==> config.mk <==
export PLATFORM = asap7
export DESIGN_NAME = id_stage
export DESIGN_NICKNAME = d
export VERILOG_FILES = /design/src/rtl/id_stage.sv
export SDC_FILE = /design/constraint.sdc
export NUM_CORES = 2
export LEC_CHECK = 0
export BUFFER_PORTS_ARGS = -buffer_cell BUFx2_ASAP7_75t_R
export CORE_MARGIN = 0.75
export CORE_UTILIZATION = 49
export CORNER = TC
export DETAILED_ROUTE_END_ITERATION = 8
export GPL_ROUTABILITY_DRIVEN = 0
export HOLD_SLACK_MARGIN = 3.0
export MAX_ROUTING_LAYER = M5
export PLACE_DENSITY_LB_ADDON = 0.1
export SYNTH_ARGS = -nofsm -noshare
export SYNTH_HDL_FRONTEND = slang
export SYNTH_SLANG_ARGS = --single-unit
==> constraint.sdc <==
# times in ps, capacitances in fF
create_clock -name clk -period 480 [get_ports clk]
set_input_delay 48 -clock clk [delete_from_list [all_inputs] [get_ports clk]]
set_output_delay 48 -clock clk [all_outputs]
set_load 0.5 [all_outputs]
==> src/rtl/id_stage.sv <==
// id_stage: RV32 decode stage with register file, R/I/load/store/beq decode, in-ID beq resolve and hazard stalls.
// Define ID_BRANCH_FWD_EN to feed EX/MEM ALU results into the beq comparator instead of stalling.
module id_stage (
    input  logic        clk,
    input  logic        reset_n,
    input  logic [31:0] IF_ID_pc,
    input  logic [31:0] IF_ID_inst,
    input  logic        wb_reg_write,
    input  logic [4:0]  wb_rd,
    input  logic [31:0] wb_data,
    input  logic        EX_MEM_reg_write,
    input  logic        EX_MEM_mem_read,
    input  logic [4:0]  EX_MEM_rd,
    input  logic [31:0] EX_MEM_alu_result,
    output logic        pc_write,
    output logic        IF_ID_write,
    output logic        IF_flush,
    output logic        pc_control,
    output logic [31:0] pc_branch,
    output logic [31:0] ID_EX_pc,
    output logic [31:0] ID_EX_rs1_data,
    output logic [31:0] ID_EX_rs2_data,
    output logic [31:0] ID_EX_imm,
    output logic [4:0]  ID_EX_rs1,
    output logic [4:0]  ID_EX_rs2,
    output logic [4:0]  ID_EX_rd,
    output logic [2:0]  ID_EX_funct3,
    output logic        ID_EX_funct7b5,
    output logic        ID_EX_reg_write,
    output logic        ID_EX_mem_read,
    output logic        ID_EX_mem_write,
    output logic        ID_EX_mem_to_reg,
    output logic        ID_EX_alu_src,
    output logic [1:0]  ID_EX_alu_op
);
    localparam logic [6:0] OP_R   = 7'b0110011;
    localparam logic [6:0] OP_I   = 7'b0010011;
    localparam logic [6:0] OP_LD  = 7'b0000011;
    localparam logic [6:0] OP_ST  = 7'b0100011;
    localparam logic [6:0] OP_BR  = 7'b1100011;

    typedef struct packed {
        logic [31:0] pc;
        logic [31:0] rs1_data;
        logic [31:0] rs2_data;
        logic [31:0] imm;
        logic [4:0]  rs1;
        logic [4:0]  rs2;
        logic [4:0]  rd;
        logic [2:0]  funct3;
        logic        funct7b5;
        logic        reg_write;
        logic        mem_read;
        logic        mem_write;
        logic        mem_to_reg;
        logic        alu_src;
        logic [1:0]  alu_op;
    } id_ex_t;

    function automatic logic signed [31:0] imm_i(input logic [31:0] inst);
        return {{20{inst[31]}}, inst[31:20]};
    endfunction

    function automatic logic signed [31:0] imm_s(input logic [31:0] inst);
        return {{20{inst[31]}}, inst[31:25], inst[11:7]};
    endfunction

    function automatic logic signed [31:0] imm_b(input logic [31:0] inst);
        return {{19{inst[31]}}, inst[31], inst[7], inst[30:25], inst[11:8], 1'b0};
    endfunction

    logic [31:0] rf_q [32];
    logic [31:0] rf_d [32];
    id_ex_t      id_ex_p1_q, id_ex_p1_d;

    logic [6:0]  opcode;
    logic [4:0]  rs1, rs2, rd;
    logic [2:0]  funct3;
    logic        is_r, is_i, is_ld, is_st, is_beq, use_rs1, use_rs2;
    logic [31:0] rs1_val, rs2_val, br_a, br_b;
    logic signed [31:0] imm_sel, imm_br;
    logic        ex_m1, ex_m2, mem_m1, mem_m2, em_stall;
    logic        load_use, br_stall, stall, taken;

    assign opcode  = IF_ID_inst[6:0];
    assign rd      = IF_ID_inst[11:7];
    assign funct3  = IF_ID_inst[14:12];
    assign rs1     = IF_ID_inst[19:15];
    assign rs2     = IF_ID_inst[24:20];
    assign is_r    = (opcode == OP_R);
    assign is_i    = (opcode == OP_I);
    assign is_ld   = (opcode == OP_LD);
    assign is_st   = (opcode == OP_ST);
    assign is_beq  = (opcode == OP_BR) && (funct3 == 3'b000);
    assign use_rs1 = is_r | is_i | is_ld | is_st | is_beq;
    assign use_rs2 = is_r | is_st | is_beq;
    assign imm_br  = imm_b(IF_ID_inst);

    always_comb begin
        imm_sel = '0;
        if (is_i || is_ld) imm_sel = imm_i(IF_ID_inst);
        else if (is_st)    imm_sel = imm_s(IF_ID_inst);
        else if (is_beq)   imm_sel = imm_br;
    end

    // Write-through lets a WB write in this cycle reach the decode without a bypass stage.
    always_comb begin
        rs1_val = rf_q[rs1];
        rs2_val = rf_q[rs2];
        if (wb_reg_write && (wb_rd == rs1)) rs1_val = wb_data;
        if (wb_reg_write && (wb_rd == rs2)) rs2_val = wb_data;
        if (rs1 == 5'd0) rs1_val = '0;
        if (rs2 == 5'd0) rs2_val = '0;
    end

    always_comb begin
        rf_d = rf_q;
        if (wb_reg_write && (wb_rd != 5'd0)) rf_d[wb_rd] = wb_data;
    end

    assign ex_m1    = use_rs1 && (id_ex_p1_q.rd != 5'd0) && (id_ex_p1_q.rd == rs1);
    assign ex_m2    = use_rs2 && (id_ex_p1_q.rd != 5'd0) && (id_ex_p1_q.rd == rs2);
    assign mem_m1   = (EX_MEM_rd != 5'd0) && (EX_MEM_rd == rs1);
    assign mem_m2   = (EX_MEM_rd != 5'd0) && (EX_MEM_rd == rs2);
    assign load_use = id_ex_p1_q.mem_read && (ex_m1 || ex_m2);

`ifdef ID_BRANCH_FWD_EN
    // A load result is not ready in EX/MEM yet, so only ALU producers forward.
    assign em_stall = EX_MEM_mem_read && (mem_m1 || mem_m2);
    assign br_a = (EX_MEM_reg_write && !EX_MEM_mem_read && mem_m1) ? EX_MEM_alu_result : rs1_val;
    assign br_b = (EX_MEM_reg_write && !EX_MEM_mem_read && mem_m2) ? EX_MEM_alu_result : rs2_val;
`else
    logic unused_alu_result;
    assign unused_alu_result = ^EX_MEM_alu_result;
    assign em_stall = (EX_MEM_reg_write || EX_MEM_mem_read) && (mem_m1 || mem_m2);
    assign br_a = rs1_val;
    assign br_b = rs2_val;
`endif

    assign br_stall    = is_beq && ((id_ex_p1_q.reg_write && (ex_m1 || ex_m2)) || em_stall);
    assign stall       = load_use || br_stall;
    assign taken       = is_beq && !stall && (br_a == br_b);
    assign pc_write    = !stall;
    assign IF_ID_write = !stall;
    assign IF_flush    = taken;
    assign pc_control  = taken;
    assign pc_branch   = IF_ID_pc + $unsigned(imm_br);

    // ---- ID -> EX boundary: data always advances, controls are squashed on stall ----
    always_comb begin
        id_ex_p1_d          = '0;
        id_ex_p1_d.pc       = IF_ID_pc;
        id_ex_p1_d.rs1_data = rs1_val;
        id_ex_p1_d.rs2_data = rs2_val;
        id_ex_p1_d.imm      = $unsigned(imm_sel);
        id_ex_p1_d.rs1      = rs1;
        id_ex_p1_d.rs2      = rs2;
        id_ex_p1_d.rd       = rd;
        id_ex_p1_d.funct3   = funct3;
        id_ex_p1_d.funct7b5 = IF_ID_inst[30];
        if (!stall) begin
            id_ex_p1_d.reg_write  = is_r | is_i | is_ld;
            id_ex_p1_d.mem_read   = is_ld;
            id_ex_p1_d.mem_write  = is_st;
            id_ex_p1_d.mem_to_reg = is_ld;
            id_ex_p1_d.alu_src    = is_i | is_ld | is_st;
            id_ex_p1_d.alu_op     = (is_r || is_i) ? 2'b10 : (is_beq ? 2'b01 : 2'b00);
        end
    end

    always_ff @(posedge clk or negedge reset_n) begin
        if (!reset_n) begin
            rf_q       <= '{default: '0};
            id_ex_p1_q <= '0;
        end else begin
            rf_q       <= rf_d;
            id_ex_p1_q <= id_ex_p1_d;
        end
    end

    assign ID_EX_pc         = id_ex_p1_q.pc;
    assign ID_EX_rs1_data   = id_ex_p1_q.rs1_data;
    assign ID_EX_rs2_data   = id_ex_p1_q.rs2_data;
    assign ID_EX_imm        = id_ex_p1_q.imm;
    assign ID_EX_rs1        = id_ex_p1_q.rs1;
    assign ID_EX_rs2        = id_ex_p1_q.rs2;
    assign ID_EX_rd         = id_ex_p1_q.rd;
    assign ID_EX_funct3     = id_ex_p1_q.funct3;
    assign ID_EX_funct7b5   = id_ex_p1_q.funct7b5;
    assign ID_EX_reg_write  = id_ex_p1_q.reg_write;
    assign ID_EX_mem_read   = id_ex_p1_q.mem_read;
    assign ID_EX_mem_write  = id_ex_p1_q.mem_write;
    assign ID_EX_mem_to_reg = id_ex_p1_q.mem_to_reg;
    assign ID_EX_alu_src    = id_ex_p1_q.alu_src;
    assign ID_EX_alu_op     = id_ex_p1_q.alu_op;
endmodule

After elaboration in Yosys (flattened, before gate mapping)
Index checks and enable logic that the tools add are counted.
Widths: inputs -> output; s select.
- $add $sub $neg: 1
- multiplexer cells: 19
- magnitude comparators: 4
- bitwise gates (word level): 11
- reductions and logical operators: 31
- equality and inequality tests: 12
- operators with widths (kind ; number):
    $bwmux 1024 ; 1
    $mux 32 ; 12
    $bmux 32 s5 ; 2
    $demux 32 s5 ; 1
    $add 32x32->32 ; 1
    $eq 32x32->1 ; 1
    $eq 5x5->1 ; 6
    $ge 6x6->1 const B ; 3
    $not 5->6 ; 3
    $logic_and 1x1->1 ; 17
    $reduce_bool 5->1 ; 3
    $eq 7x6->1 const B ; 2
    $logic_not 5->1 ; 2
    $or 1x1->1 ; 8
    $eq 7x2->1 const B ; 1
    $eq 7x5->1 const B ; 1
    $eq 7x7->1 const B ; 1
    $logic_or 1x1->1 ; 7
    $mux 7 ; 1
    $lt 6x1->1 const B ; 1
    $logic_not 3->1 ; 1
    $mux 2 ; 1
    $logic_not 1->1 ; 1
    $mux 1 ; 1
- register bits after elaboration: 1178
- input port bits: 143
- logic and storage cells: 125

Depth between registers and ports, before layout
- depth in word-level cells: 15
- mapped depth: 17
- depth with buffers taken out: 13

Worst setup path before layout
No wires, ideal clock.
- kind: input to output
- from: in IF_ID_inst[21]
- to: out pc_control
- slack: -32.7 ps
- stages: 16
- data required time: 432.0 ps
- arrival: 464.7 ps
- cell sequence: BUFx6f -> BUFx6f -> BUFx4f -> BUFx3 -> NAND2x1 -> OA211x2 -> OR3x1 -> OA211x2 -> OR3x1 -> AOI21x1 -> AO21x1 -> OA33x2 -> AND5x1 -> AND4x1 -> AND4x2 -> BUFx2
- longest elaborated chain between the ends: 10
- elaborated cells on any way between the ends: 25
- classes of those cells: 4 x eq/ne; 5 x mux; 1 x bitwise; 15 x reduce/logical
- ends and longest elaborated chain (what ; RTL line ; RTL):
    from (decl) ; 7 ; input logic [31:0] IF_ID_inst,
    branches (longest 9 deep; another with $bmux 32 s5) ; n/a ;
    $logic_and 1x1->1 (*) ; 142 ; assign taken = is_beq && !stall && (br_a == br_b);
    to (decl) ; 18 ; output logic pc_control,
Mark *: on every way between the ends. The select of a mux whose other input is x is not followed.

Worst setup path in the final report
- from: in IF_ID_inst[21]
- to: out IF_flush
- longest elaborated chain between the ends: 10
- elaborated cells on any way between the ends: 25
- classes of those cells: 4 x eq/ne; 5 x mux; 1 x bitwise; 15 x reduce/logical
- ends and longest elaborated chain (what ; RTL line ; RTL):
    branches (longest 9 deep; another with $bmux 32 s5) ; n/a ;
    $logic_and 1x1->1 (*) ; 142 ;
    to (decl) ; 17 ; output logic IF_flush,
Marks and branches as above.

==> results.yml <==
detailed_routing:
  drc: 0
  drtIter0Drc: 2726
  drtAntennaViolNets: 0
  viasPerCell: 8.360
  vias: 87800
  wl_per_cell_um: 3.236
  wirelength_mm: 33.98
  first_pass_iters: 8
synthesis:
  yosys.area.top_type: "DFFASRHQNx1"
  synth-seq-cells: 1126
  synthesis.instances: 8125
  netlist_top_cells_count: "AO21x1 (1247), DFFASRHQNx1 (1126), NOR2x1 (1069)"
  yosysSeqAreaShare_pct: 41.01
  yosysUniqueCellTypes: 45
  synthMostInstantiatedCell: "AO21x1"
  yosysWarnings: 1
  syn_area_per_cell_um2: 0.1281
  synthTopCellsByArea: "DFFASRHQNx1 (41%), AO21x1 (10%), OA211x2 (10%), NOR2x1 (9.0%), NAND2x1 (7.3%)"
  synth_top_cell_area_share_pct: 41.01
  yosys_most_used_dff: "DFFASRHQNx1"
  synth-async-reset-ratio_pct: 100.0
  syn_area_mm2: 0.001041
worst_setup_path:
  path_cells: "BUFx8, BUFx12f, BUFx6f, XNOR2x2, NAND2x1, NOR3x1, BUFx6f, BUFx4f, AO21x1, AOI22x1, OA211x2, AND5x2, AND5x2, AND4x2, BUFx3"
  path_max_fanout: 16
  cp_top_family: "simple AND/OR/NAND/NOR gates"
  crit_slowest_cell: "AND5x2"
  r2r_slack_ps: 128
  path_class: "input port to primary output"
  cpPeakStageDelay_ps: 44
  critical_path_arrival_ps: 560
  cp-end-kind: "primary output"
  cp_num_buf_inv: 6
  cp.required_ps: 432
  setup.worst_path.start_class: "input port"
cts:
  htreeDepth: 3
  cts_buffers: 69
  cts_sinks: 1126
  cts_tree: "done"
  clk_pin_slew_worst_paths_ps: 15
  insertion_delay_ps: 102
  clockBufferDepth: 3
  cts_root_buf: "BUFx16f"
placement:
  hpwl_mm: 22.90
  numPortBuffers: 300
  dp.cells: 10140
  dp_slack_ps: -104.4
  post_dp_cell_area_mm2: 0.001166
floorplan:
  initial_utilization_pct: 49.23
  die_w_um: 47.59
  core_mm2: 0.002114
  rows: 170
  die_height_um: 47.59
  ios: 333
  die_area_mm2: 0.002265
job:
  max-cap-violations: 0
finish:
  antennaDiodeCount: 0
  final-seq-area_um2: 426.8
  fin_area_mm2: 0.001223
  area_growth_pct: 17.48
  post-route-util_pct: 57.84
  layout.nets: 10170
  fin_cells: 10500
  multi_input_area_um2: 516.7
  drive_above_1_share_pct: 29.75
  fill_cells: 11270
timing:
  holdWs_ps: 21.29
  fin_skew_ps: 9.710
  worstMarginPinSlew_ps: 351.3
  period_minus_slack_ps: 607.6
  fin_setup_tns_ps: -298.6
  slew_viol_final: 48
  fmax_mhz: 1646
  setup_violations: 5
  fin_crit_sh_pct: 126.6
  relSlewSlack_pct: -9.783
  fin_ws_ps: -127.6
  hold_violations: 0
  rsz0062_at_grt: "true"
outcome:
  violations: "slew limit, setup timing"
  status: "finished, violations left"
global_route:
  grt_overflow: 0
  gr-usage-all-layers_pct: 22.73
  grt_pass1_vias: 72550
  grt_pass1_wl_mm: 47.89
  grt_max_degree: 126
power:
  cellPowerDensity_mw_per_mm2: 8174
  ir_drop_v: 0.004277
  leakagePower_nw: 853.7
  power_mw: 9.995
worst_hold_path:
  min_path_type: "input port to flip-flop"
## layout by cell type, fill, tap and decap left out, types with 5 or more instances in the layout
cell / count
INVx1: 816
AO32x1: 16
NOR2x1: 1069
OR4x1: 10
MAJx2: 7
INVx5: 5
BUFx16f: 9
OAI22x1: 13
INVx4: 6
OA211x2: 922
XOR2x2: 24
BUFx24: 65
OA21x2: 135
DFFASRHQNx1: 1126
AO221x1: 45
AND3x1: 176
TIEHIx1: 1126
AOI21x1: 17
AOI211x1: 8
OAI21x1: 42
AND5x1: 12
BUFx6f: 248
BUFx2: 518
OA31x2: 7
AND2x2: 127
NAND2x1: 866
OR3x1: 443
OA22x2: 8
AOI22x1: 12
AND4x1: 22
BUFx8: 9
BUFx3: 720
AO21x1: 1244
AO31x2: 8
OR2x2: 44
OR5x1: 7
INVx3: 12
BUFx10: 39
XNOR2x2: 57
## metal layers
layer	global-route usage (%)	wire length (um)
M7	-	0
M6	-	0
M5	1.786	451
M4	4.540	5440
M3	35.15	16330
M2	44.05	11760
## power breakdown
part / switching [mW] / internal (mW)
combinational: 1.46 / 1.86
clock: 1.08 / 1.66
sequential: 0.605 / 3.34
## worst paths after layout
kind / start / to / cells past startpoint
min: IF_ID_inst[14] / ID_EX_funct3[2]$_DFF_PN0_ / 5
max reg2reg: rf_q[217]$_DFFE_PN0P_ / ID_EX_rs1_data[25]$_DFF_PN0_ / 9
min reg2reg: rf_q[498]$_DFFE_PN0P_ / rf_q[498]$_DFFE_PN0P_ / 2
max in group asynchronous: reset_n / rf_q[118]$_DFFE_PN0P_ / 7
min in group asynchronous: reset_n / rf_q[725]$_DFFE_PN0P_ / 5
max: IF_ID_inst[21] / IF_flush / 15
## sequential cells by signal, summed over array words and instances, names as in the netlist, 2 cells and up
register and cells:
ID_EX_rs2 5, rf_q 992, ID_EX_rs1_data 32, ID_EX_rs1 5, ID_EX_pc 32, ID_EX_funct3 3, ID_EX_rs2_data 32, ID_EX_alu_op 2
ID_EX_rd 5, ID_EX_imm 13
## cell families after synthesis
logic type	count (synthesis)	synth area share, %
AO/OA/AOI/OAI	2489	24.67
flip-flops	1126	41.01
AND/OR/NAND/NOR	2786	23.57
XOR/XNOR	81	1.248
other	1	0.004202
adder cells (fa/ha/maj)	8	0.1079
buffers and inverters	1634	9.389
## worst register-to-register path, stage by stage, from the launching register on
cell and delay, ps:
DFFASRHQNx1 70, NAND2x1 13, OA211x2 36, OR3x1 30, OA211x2 39, OR3x1 30
AND3x1 25, AO21x1 41, BUFx3 31, AND2x2 23
## layout make-up
| cell class | instances | share of cell area, % |
|---|---|---|
| Clock inverter | 22 | 0.2170 |
| Multi-Input combinational cell | 5364 | 42.26 |
| Sequential cell | 1126 | 34.91 |
| Inverter | 826 | 2.980 |
| Clock buffer | 99 | 2.872 |
| Tie cell | 1126 | 4.028 |
| Timing Repair Buffer | 1513 | 11.73 |
| Tap cell | 426 | 1.016 |
## timing repair
action / 4_1_cts / 5_1_grt
gates resized for setup: 16 / 7
pin swaps: 38 / 29
setup buffers: 5 / 9
hold endpoints to repair: 300 / 0
endpoints found under the setup margin: 7 / 9
hold buffers: 227 / 0
gates cloned: 0 / 0
No activity file was read; power rests on OpenSTA's default activity.
